File: config.mk
export PLATFORM = ihp-sg13g2
export DESIGN_NAME = bin_to_bcd_seq
export DESIGN_NICKNAME = d
export VERILOG_FILES = /design/src/rtl/bin_to_bcd_seq_pkg.sv /design/src/rtl/bin_to_bcd_seq_digit_adj.sv /design/src/rtl/bin_to_bcd_seq.sv
export SDC_FILE = /design/constraint.sdc
export NUM_CORES = 1
export LEC_CHECK = 0
export ABC_AREA = 1
export BUFFER_PORTS_ARGS = -buffer_cell sg13g2_buf_2
export CAP_MARGIN = 20
export CORE_MARGIN = 22
export CORE_UTILIZATION = 40
export DETAILED_ROUTE_END_ITERATION = 16
export GPL_ROUTABILITY_DRIVEN = 0
export SLEW_MARGIN = 40
export SYNTH_ARGS = -nofsm -noshare
export SYNTH_HDL_FRONTEND = slang
export SYNTH_HIERARCHICAL = 1
export SYNTH_SLANG_ARGS = --single-unit
export TNS_END_PERCENT = 10
File: constraint.sdc
create_clock -name clock -period 4.1 [get_ports clock]
set_input_delay 1.025 -clock clock [delete_from_list [all_inputs] [get_ports clock]]
set_output_delay 1.025 -clock clock [all_outputs]
set_load 0.02 [all_outputs]
File: src/rtl/bin_to_bcd_seq_pkg.sv
// Shared definitions for the sequential binary-to-BCD display converter.
package bin_to_bcd_seq_pkg;

    // FSM state encodings
    localparam logic [1:0] S_IDLE  = 2'd0;
    localparam logic [1:0] S_SHIFT = 2'd1;
    localparam logic [1:0] S_DONE  = 2'd2;

    // Digit code that forces a 7-segment decoder to its blank default
    localparam logic [3:0] BCD_BLANK = 4'hF;

    // Double-dabble digit correction: add 3 to any digit of 5 or more so the
    // following left shift carries correctly into the next decimal digit.
    function automatic logic [3:0] add3_if_ge5(input logic [3:0] d);
        return (d >= 4'd5) ? (d + 4'd3) : d;
    endfunction

endpackage

File: src/rtl/bin_to_bcd_seq_digit_adj.sv
// Combinational per-digit add-3 correction used before each shift.
module bcd_digit_adj
    import bin_to_bcd_seq_pkg::*;
(
    input  logic [3:0] din,
    output logic [3:0] dout
);

    // Correct one BCD digit ahead of the shift
    assign dout = add3_if_ge5(din);

endmodule

File: src/rtl/bin_to_bcd_seq.sv
// Sequential binary-to-BCD converter (shift-and-add-3), one operand bit per clock.
// Signed operands are converted by magnitude; the sign is reported separately.
module bin_to_bcd_seq
    import bin_to_bcd_seq_pkg::*;
#(
    parameter int WIDTH  = 16,
    parameter int DIGITS = 5
) (
    input  logic                  clock,
    input  logic                  reset_n,
    input  logic                  start,
    input  logic                  is_signed,
    input  logic [WIDTH-1:0]      binary,
    output logic                  busy,
    output logic                  done,
    output logic [4*DIGITS-1:0]   bcd_out,
    output logic                  negative,
    output logic                  overflow
);

    localparam int CW = $clog2(WIDTH + 1);
    localparam logic [WIDTH-1:0] ONE      = WIDTH'(1);
    localparam logic [CW-1:0]    CNT_LAST = CW'(WIDTH - 1);
    localparam logic [CW-1:0]    CNT_INC  = CW'(1);

    logic [1:0]            state;
    logic [4*DIGITS-1:0]   acc;
    logic [4*DIGITS-1:0]   acc_adj;
    logic [4*DIGITS-1:0]   acc_nxt;
    logic [WIDTH-1:0]      mag;
    logic [WIDTH-1:0]      neg_bin;
    logic                  sign_q;
    logic                  ovf_acc;
    logic                  ovf_nxt;
    logic                  operand_neg;
    logic [CW-1:0]         cnt;

    genvar g;
    generate
        for (g = 0; g < DIGITS; g++) begin : g_adj
            bcd_digit_adj u_adj (
                .din  (acc[4*g +: 4]),
                .dout (acc_adj[4*g +: 4])
            );
        end
    endgenerate

    // Two's-complement negate is taken modulo 2^WIDTH, so the most negative
    // operand maps exactly onto its unsigned magnitude.
    assign operand_neg = is_signed & binary[WIDTH-1];
    assign neg_bin     = ~binary + ONE;

    // Adjusted accumulator shifted left with the next operand bit; the bit
    // leaving the top digit means the value needs more than DIGITS digits.
    assign acc_nxt = {acc_adj[4*DIGITS-2:0], mag[WIDTH-1]};
    assign ovf_nxt = ovf_acc | acc_adj[4*DIGITS-1];

    // Control FSM, shift datapath and output registers
    always_ff @(posedge clock) begin
        if (!reset_n) begin
            state    <= S_IDLE;
            busy     <= 1'b0;
            done     <= 1'b0;
            bcd_out  <= '0;
            negative <= 1'b0;
            overflow <= 1'b0;
            acc      <= '0;
            mag      <= '0;
            sign_q   <= 1'b0;
            ovf_acc  <= 1'b0;
            cnt      <= '0;
        end else begin
            case (state)
                S_IDLE: begin
                    done <= 1'b0;
                    if (start) begin
                        mag     <= operand_neg ? neg_bin : binary;
                        sign_q  <= operand_neg;
                        acc     <= '0;
                        ovf_acc <= 1'b0;
                        cnt     <= '0;
                        busy    <= 1'b1;
                        state   <= S_SHIFT;
                    end
                end
                S_SHIFT: begin
                    acc     <= acc_nxt;
                    mag     <= mag << 1;
                    ovf_acc <= ovf_nxt;
                    cnt     <= cnt + CNT_INC;
                    if (cnt == CNT_LAST) begin
                        bcd_out  <= acc_nxt;
                        negative <= sign_q;
                        overflow <= ovf_nxt;
                        busy     <= 1'b0;
                        done     <= 1'b1;
                        state    <= S_DONE;
                    end
                end
                S_DONE: begin
                    done  <= 1'b0;
                    state <= S_IDLE;
                end
                default: begin
                    busy  <= 1'b0;
                    done  <= 1'b0;
                    state <= S_IDLE;
                end
            endcase
        end
    end

endmodule

==> results of run 1 <==
[worst max path at each step]
stage                                 endpoint      start  slack, ps
after global routing      mag[15]$_SDFFE_PN0P_  binary[0]       1920
after detailed placement  mag[15]$_SDFFE_PN0P_  binary[0]       1730
after global placement    mag[15]$_SDFFE_PN0P_  binary[0]       1800
after CTS                 mag[15]$_SDFFE_PN0P_  binary[0]       2080
final                     mag[15]$_SDFFE_PN0P_  binary[0]       2050
after floorplan           mag[15]$_SDFFE_PN0P_  binary[0]       1980
[power breakdown]
group          internal, mW  switching (mW)
registers             0.936         0.00760
logic                0.0326          0.0648
clock network         0.302           0.186
[area by class of cell]
class,instances,share of cell area
clock inverters,11,0.007548
tie cells,69,0.06313
repair buffers,73,0.07662
flip-flops and latches,69,0.4261
inverters,60,0.04575
multi-input cells,288,0.3314
clock buffers,17,0.04941
[state kept, by name (all words and copies together) (netlist names)]
name      flops
done          1
bcd_out      20
negative      1
cnt           5
acc          20
overflow      1
state         2
ovf_acc       1
sign_q        1
busy          1
mag          16
[routing by layer]
| layer | share of wire | up-vias | wire [um] | global-route usage |
|---|---|---|---|---|
| Metal1 | - | 1720 | - | - |
| Metal2 | 0.56 | 1355 | 6570 | 0.1481 |
| Metal3 | 0.42 | 38 | 4963 | 0.08789 |
| Metal4 | 0.013 | 0 | 147 | 0 |
| Metal5 | 0 | - | 0 | 0 |
[placed cells by master (no fill, tap or decap), types with 30 or more instances in the layout]
master / n
a21oi_1: 48
buf_1: 30
buf_2: 43
dfrbpq_1: 69
inv_1: 61
nand2_1: 50
nand3_1: 34
nor2_1: 32
o21ai_1: 48
tiehi: 69
[kinds of logic after synthesis]
family	Yosys count
compound gates	118
xor+xnor	14
other cells	1
simple gates	156
buf+inv	81
flops	69
[per-stage QoR]
step | area [um2] | utilization | hold slack, ps | setup WS [ps]
finish | 7933 | 0.4981 | 288.8 | 2052
global route | 7933 | 0.4981 | 309.7 | 1925
global placement | 7481 | 0.4697 | 277.0 | 1798
floorplan | 7029 | - | 273.6 | 1975
CTS | 7933 | 0.4981 | 293.4 | 2075
detailed placement | 7481 | 0.4697 | 283.9 | 1726
[critical path, cell delays in order]
cell and delay (ps):
buf_2 70, nor2_2 80, nand4_1 180, nor3_2 120
nand4_1 200, nor3_2 140, nand3_1 140, o21ai_1 110
nand3_1 100, a21oi_1 80
==> impl_metrics.csv, run 1 <==
group,metric,value,unit
yosys,synth_top_area_cell,"dfrbpq_1",
timing,drv_fanout,1,
yosys,synth_common_cells,"dfrbpq_1, inv_1, nand2_1",
clock_tree,clock_latency,330,ps
clock_tree,postCtsSetupRepairBufs,0,
yosys,ys_warn_count,8,
worst_setup_path,critPathCaptureType,"register",
routing,wl_per_cell,19.90,um
timing,period_needed,2048,ps
grt,grt.overflow.total,0,
worst_setup_path,worst_r2r_path_depth,9,
worst_setup_path,cp.required,4310,ps
grt,grt_use_total,0.05719,
worst_setup_path,arrival,2250,ps
routing,antenna_left,0,
yosys,ys.flop_type,"dfrbpq_1",
placement,hpwl,9390,um
die,die-area,0.02952,mm2
clock_tree,htreeDepth,4,
yosys,synth_mux_area_frac,0,
timing,worst_slew_pin_slew,202.1,ps
die,ios,44,
die,row_count,33,
layout,fin_nets,598,
timing,finalHoldViolations,0,
timing,min_period_over_period,0.4996,
yosys,yosysMostFrequentCell,"dfrbpq_1",
routing,drt_iter0_drc,151,
clock_tree,cts_resized,0,
yosys,synthXorXnorAreaFrac,0.03110,
die,core_area,0.01593,mm2
yosys,synth.distinct_cells,23,
routing,viasPerCell,5.303,
run,drv_cap,0,
yosys,syn_inst,439,
timing,finalSetupViolations,0,
grt,grt_max_degree,17,
power_and_ir_drop,power,1.530,mW
worst_hold_path,min-delay-path-class,"reg2reg",
layout,finalNonFillerCells,587,
worst_setup_path,r2r_setup_slack,2480,ps
yosys,synthSimpleGateAreaFrac,0.2013,
routing,route.detailed.drc,0,
power_and_ir_drop,peakVddDrop,4362,uV
timing,clock_skew,3.541,ps
power_and_ir_drop,power_leakage,530.3,nW
timing,rsz0062_at_grt,"no",
run_status,violations,"max-fanout violations",
layout,diodes,0,
clock_tree,cts_tree,"built",
clock_tree,cts-buffers-inserted,17,
run_status,status,"finished with violations",
worst_setup_path,rr_startpoint,"cnt[0]$_SDFFE_PN0P_",
power_and_ir_drop,power_density,192.9,mW/mm2
worst_hold_path,min_path_cells,2,
yosys,synth-seq-area-share,0.5173,
yosys,syn_area,0.006535,mm2
clock_tree,clkTransAtPathRegs,30,ps
layout,regArea,0.003380,mm2
clock_tree,cts_sinks,69,
clock_tree,clock-root-buffer,"buf_4",
yosys,ys_seq_elements,69,
layout,post_route_cells_drive_above_1_share,0.1499,
yosys,syn_area_per_cell,14.89,um2
die,die_y,171.8,um
placement,placedCellCount,559,
clock_tree,hold_buffers,0,
grt,antenna_found_initial,0,
worst_hold_path,worst_hold_startpoint,"bcd_out[0]$_SDFFE_PN0P_",
layout,fillers,957,
clock_tree,cts_buffer_depth,2,
timing,fin_tns_setup,0,ps
die,taps,0,
yosys,yosys-top-cells-area,"dfrbpq_1, a21oi_1, o21ai_1",
die,start_util,0.4103,
yosys,synth_compound_area_frac,0.1698,
die,die_x,171.8,um
routing,first_pass_iters,4,
worst_setup_path,crit_type,"in2reg",
yosys,synth_comb_area_leader,"simple AND/OR/NAND/NOR gates",
timing,slew_headroom,0.9194,
timing,max_freq,488.2,MHz
worst_setup_path,cp_max_fo,3,
worst_hold_path,hold_path_end,"bcd_out[0]$_SDFFE_PN0P_",
timing,slew_viol_final,0,
placement,portBuffers,43,
layout,area_growth,21.38,%
worst_setup_path,start_kind,"input pin",
routing,num_vias,3113,
routing,wirelength,11680,um
yosys,synth_top_area_share,0.5173,
grt,grt_pass1_wl,19240,um
grt,grt_pass1_vias,3231,
worst_setup_path,rr_endpoint,"bcd_out[7]$_SDFFE_PN0P_",
layout,multiInputGateArea,0.002629,mm2
Note: power is estimated with default switching activity, not from simulation.
==> run 2: changes to the inputs <==
- clock period: 4.1 -> 1.69 ns (I/O delays scaled with it)
==> run 2 against run 1 <==
Net effect: the flow still finishes with violations (max-fanout violations); critical path depth down 1; power increased by 140%; non-clock buffer count is 7 higher.
==> impl_metrics.csv, run 2 (synthesis results as in run 1) <==
group,metric,value,unit
worst_setup_path,cp_num_buf_inv,2,
grt,grt_use_total,0.05788,
worst_hold_path,worst_hold_startpoint,"negative$_SDFFE_PN0P_",
routing,antenna_left,0,
grt,grt_max_degree,17,
timing,slew_viol_final,0,
worst_setup_path,cp.required,1900,ps
routing,drt_iter0_drc,115,
routing,wl_per_cell,19.73,um
clock_tree,cts_tree,"built",
run_status,status,"finished with violations",
worst_setup_path,cpPeakStageDelay,230,ps
layout,postLayoutCellArea,0.008003,mm2
power_and_ir_drop,seqPwrFrac,0.615,
power_and_ir_drop,intPower,3.085,mW
routing,wirelength,11720,um
grt,grt_pass1_wl,19500,um
timing,worst_slew_pin_slew,187.2,ps
clock_tree,postCtsSetupRepairBufs,0,
layout,largestRegisters,"acc x20, bcd_out x20, mag x16",
worst_setup_path,critPathSlowestCell,"dfrbpq_1",
power_and_ir_drop,clkPwrFrac,0.320,
run,drv_cap,0,
layout,utilization,0.5025,
power_and_ir_drop,switching_power,0.6373,mW
placement,placement.cell_area,0.007548,mm2
clock_tree,hold_buffers,0,
timing,slew_headroom,0.9254,
routing,drt-metal2-wl,6420,um
routing,first_pass_iters,4,
clock_tree,htreeDepth,4,
worst_setup_path,rr_startpoint,"cnt[0]$_SDFFE_PN0P_",
routing,num_vias,3168,
worst_setup_path,crit_chain,"nand2_1 > nor2_1 > nand2_1 > nor2_1 > nand2_2 > buf_1 > buf_1 > o21ai_1 > a21oi_1",
clock_tree,clock_latency,330,ps
worst_setup_path,critPathCaptureType,"register",
routing,wl_metal3,5134,um
worst_setup_path,start_kind,"register",
routing,viasPerCell,5.333,
timing,max_freq,678.7,MHz
clock_tree,cts_buffer_depth,2,
layout,fin_nets,605,
power_and_ir_drop,power_leakage,526.5,nW
grt,grt_pass1_vias,3266,
worst_setup_path,critPathTopFamily,"simple AND/OR/NAND/NOR gates",
die,start_util,0.4103,
run_status,violations,"max-fanout violations",
timing,holdWs,287.0,ps
die,core_area,0.01593,mm2
grt,grt.overflow.total,0,
die,die_x,171.8,um
placement,hpwl,9331,um
placement,placedCellCount,566,
layout,post_route_cells_drive_above_1_share,0.1549,
die,row_count,33,
worst_setup_path,crit_type,"reg2reg",
timing,finalHoldViolations,0,
worst_setup_path,arrival,1680,ps
timing,drv_fanout,1,
worst_hold_path,min-delay-path-class,"reg2reg",
routing,route.detailed.drc,0,
timing,min_period_over_period,0.8718,
timing,period_needed,1473,ps
timing,rsz0062_at_grt,"no",
routing,wl_metal4,165,um
clock_tree,cts_sinks,69,
clock_tree,clkTransAtPathRegs,30,ps
power_and_ir_drop,swShare,0.1712,
worst_setup_path,cp_max_fo,7,
power_and_ir_drop,peakVddDrop,8003,uV
timing,finalSetupViolations,0,
layout,fillers,957,
die,ios,44,
die,die-area,0.02952,mm2
power_and_ir_drop,power_density,465.2,mW/mm2
layout,area_growth,22.46,%
worst_setup_path,worstSetupStartpoint,"cnt[0]$_SDFFE_PN0P_",
clock_tree,cts-buffers-inserted,17,
layout,finalNonFillerCells,594,
placement,portBuffers,43,
layout,final_cell_mix,"dfrbpq_1, tiehi, inv_1",
grt,antenna_found_initial,0,
clock_tree,clock-root-buffer,"buf_4",
die,taps,0,
die,die_y,171.8,um
layout,diodes,0,
timing,fin_tns_setup,0,ps
timing,clock_skew,3.965,ps
power_and_ir_drop,p_comb_frac,0.065,
==> run 2: power groups by stage <==
stage	clock, mW	combinational (mW)	sequential [mW]
after floorplan	0	0.158	2.31
after global placement	0	0.235	2.31
after detailed placement	0	0.240	2.31
after CTS	1.22	0.241	2.29
after global routing	1.27	0.276	2.29
final	1.19	0.241	2.29
==> run 2: final cells by class <==
type,count,area (um2),area share
tie cells,69,500.8,0.06257
inverters,60,362.9,0.04534
flip-flops and latches,69,3380,0.4224
multi-input cells,288,2633,0.3290
repair buffers,80,675.0,0.08433
clock buffers,17,391.9,0.04897
clock inverters,11,59.88,0.007481
==> run 2: through the flow <==
step	power, mW	setup slack (ps)
final	3.723	216.6
after global routing	3.843	10.67
after CTS	3.752	134.0
after detailed placement	2.552	30.25
after global placement	2.546	67.09
after floorplan	2.466	167.5
==> run 2: what timing repair did <==
| action | 4_1_cts | 5_1_grt |
|---|---|---|
| hold endpoints to repair | 0 | 0 |
| gates resized for setup | 0 | 1 |
| setup endpoints to repair | 0 | 7 |
==> run 2: tightest hold or removal path, stage by stage (launching register included) <==
cell      delay (ps)
dfrbpq_1         180
inv_1             30
a21oi_1           50
==> run 2: path summary, 6_finish.rpt <==
kind / cells past startpoint / to / slack, ps
max reg2reg: 9 / overflow$_SDFFE_PN0P_ / 220
min reg2reg: 2 / negative$_SDFFE_PN0P_ / 290
max: 9 / overflow$_SDFFE_PN0P_ / 220
min: 2 / negative$_SDFFE_PN0P_ / 290
==> run 2: layer usage <==
layer | vias to the layer above | GRT usage | part of all wire
Metal5 | - | 0 | 0
Metal4 | 0 | 0 | 0.014
Metal3 | 45 | 0.09137 | 0.44
Metal2 | 1388 | 0.1467 | 0.55
Metal1 | 1735 | - | -
==> run 3: changes to the inputs <==
- TNS_END_PERCENT: 10 -> default
- clock period: 1.69 -> 1.33 ns (I/O delays scaled with it)
==> run 3 against run 2 <==
Net effect: the run still ends with max-fanout violations unresolved; highest routed layer unchanged; hold slack worse by 87 ps; flip-flop and latch count unchanged; clock skew is 4.7 ps higher; worst setup slack worse by 120 ps; via count up 0.85%; sequential share of layout area shrank 1.4 points; combinational power rose by 39%; register-to-register slack worse by 110 ps; cell count grew 4.2%; sequential power is 27% higher.
==> impl_metrics.csv, run 3 (synthesis results as in run 1) <==
group,metric,value,unit
routing,num_vias,3195,
timing,rsz0062_at_grt,"yes",
power_and_ir_drop,peakVddDrop,11730,uV
worst_setup_path,r2r_setup_slack,110,ps
routing,drt_iter0_drc,130,
clock_tree,clock_latency,340,ps
clock_tree,htreeDepth,4,
die,die_y,171.8,um
timing,slew_viol_final,0,
grt,grt_max_degree,17,
timing,finalHoldViolations,0,
die,core_area,0.01593,mm2
run_status,violations,"max-fanout violations",
run_status,status,"finished with violations",
layout,fillers,942,
worst_setup_path,arrival,1430,ps
timing,slew_headroom,0.9229,
grt,antenna_found_initial,0,
layout,final_cell_mix,"dfrbpq_1, tiehi, inv_1",
layout,diodes,0,
layout,utilization,0.5193,
worst_hold_path,min_path_cells,3,
layout,area_growth,26.54,%
die,die-area,0.02952,mm2
power_and_ir_drop,power_density,575.7,mW/mm2
power_and_ir_drop,power_leakage,514.3,nW
worst_hold_path,worst_hold_startpoint,"binary[15]",
routing,antenna_left,0,
routing,wl_per_cell,19.23,um
clock_tree,clkTransAtPathRegs,30,ps
clock_tree,cts_buffer_depth,2,
worst_setup_path,cp_max_fo,2,
layout,largestRegisters,"acc x20, bcd_out x20, mag x16",
die,row_count,33,
timing,clock_skew,8.673,ps
placement,hpwl,9449,um
routing,wirelength,11900,um
run,drv_cap,0,
routing,viasPerCell,5.162,
worst_setup_path,critPathCaptureType,"register",
die,taps,0,
worst_setup_path,worst_r2r_path_depth,10,
routing,route.detailed.drc,0,
die,ios,44,
timing,finalSetupViolations,0,
worst_setup_path,rr_endpoint,"bcd_out[17]$_SDFFE_PN0P_",
power_and_ir_drop,power,4.761,mW
worst_hold_path,min-delay-path-class,"in2reg",
clock_tree,hold_buffers,0,
layout,fin_nets,630,
routing,first_pass_iters,4,
clock_tree,cts_sinks,69,
worst_setup_path,rr_startpoint,"cnt[0]$_SDFFE_PN0P_",
timing,max_freq,813.8,MHz
worst_hold_path,hold_path_end,"mag[15]$_SDFFE_PN0P_",
timing,min_period_over_period,0.9240,
grt,grt.overflow.total,0,
timing,worst_slew_pin_slew,193.3,ps
clock_tree,clock-root-buffer,"buf_4",
layout,post_route_cells_drive_above_1_share,0.1664,
worst_setup_path,crit_type,"in2reg",
die,die_x,171.8,um
timing,drv_fanout,1,
worst_setup_path,start_kind,"input pin",
timing,period_needed,1229,ps
grt,grt_use_total,0.05675,
grt,grt_pass1_vias,3244,
clock_tree,cts_tree,"built",
grt,grt_pass1_wl,18890,um
worst_setup_path,cp.required,1540,ps
die,start_util,0.4103,
clock_tree,cts-buffers-inserted,17,
placement,portBuffers,43,
## run 3: cell types whose count changed in the layout (fill, tap and decap cells not counted), sizes merged
cell | previous run | this run
buf | 97 | 122
## run 3: how the worst max path moves through the flow
stage	startpoint	to	slack (ps)	cells after the start
floorplan	binary[0]	mag[15]$_SDFFE_PN0P_	-100	9
global placement	binary[0]	mag[13]$_SDFFE_PN0P_	-160	12
detailed placement	binary[0]	mag[15]$_SDFFE_PN0P_	-250	10
CTS	cnt[0]$_SDFFE_PN0P_	bcd_out[4]$_SDFFE_PN0P_	30	10
global route	binary[0]	mag[15]$_SDFFE_PN0P_	-10	10
finish	binary[0]	mag[13]$_SDFFE_PN0P_	100	12
## run 3: worst max-delay path, cell delays in order
cell and delay, ps:
buf_16 60, nor2_2 50, nand4_1 150, nor3_2 120, nand4_1 170, nor3_2 120
buf_1 110, a21oi_1 70, xnor2_1 100, nand2_1 40, nand2b_1 60, a21oi_1 60
## run 3: final cells by class
class | count | area (um2) | share of cell area
tie cells | 69 | 500.8 | 0.06055
clock buffers | 17 | 391.9 | 0.04739
clock inverters | 11 | 59.88 | 0.007240
inverters | 60 | 366.5 | 0.04432
multi-input cells | 288 | 2644 | 0.3197
flip-flops and latches | 69 | 3380 | 0.4087
repair buffers | 105 | 927.2 | 0.1121
## run 3: layer usage
metal | part of all wire | track usage | routed length [um] | vias up
Metal1 | - | - | - | 1784
Metal2 | 0.57 | 0.1475 | 6780 | 1382
Metal3 | 0.42 | 0.08681 | 5005 | 29
Metal4 | 0.0097 | 0 | 115 | 0
Metal5 | 0 | 0 | 0 | -
## run 3: report_power, final
part / internal, mW / switching, mW / total (mW)
Sequential: 2.89 / 0.0230 / 2.91
Clock: 0.931 / 0.586 / 1.52
Combinational: 0.126 / 0.209 / 0.335
## run 3: per-stage QoR
step / cell area (um2) / hold slack, ps / setup TNS (ps) / instances / setup WS, ps
final: 8270 / 199.7 / 0 / 619 / 101.1
after global routing: 8270 / 202.4 / -13.70 / 619 / -13.70
after CTS: 8196 / 191.0 / 0 / 618 / 27.38
after detailed placement: 7740 / 282.8 / -1636 / 590 / -246.1
after global placement: 7740 / 281.2 / -1092 / 590 / -159.8
after floorplan: 7029 / 273.6 / -336.1 / 507 / -102.5
## run 3: what timing repair did
item                                    in CTS  in global routing
endpoints found under the setup margin       9                 23
gates cloned                                 0                  0
setup buffers                                0                  1
resized for setup                            1                  9
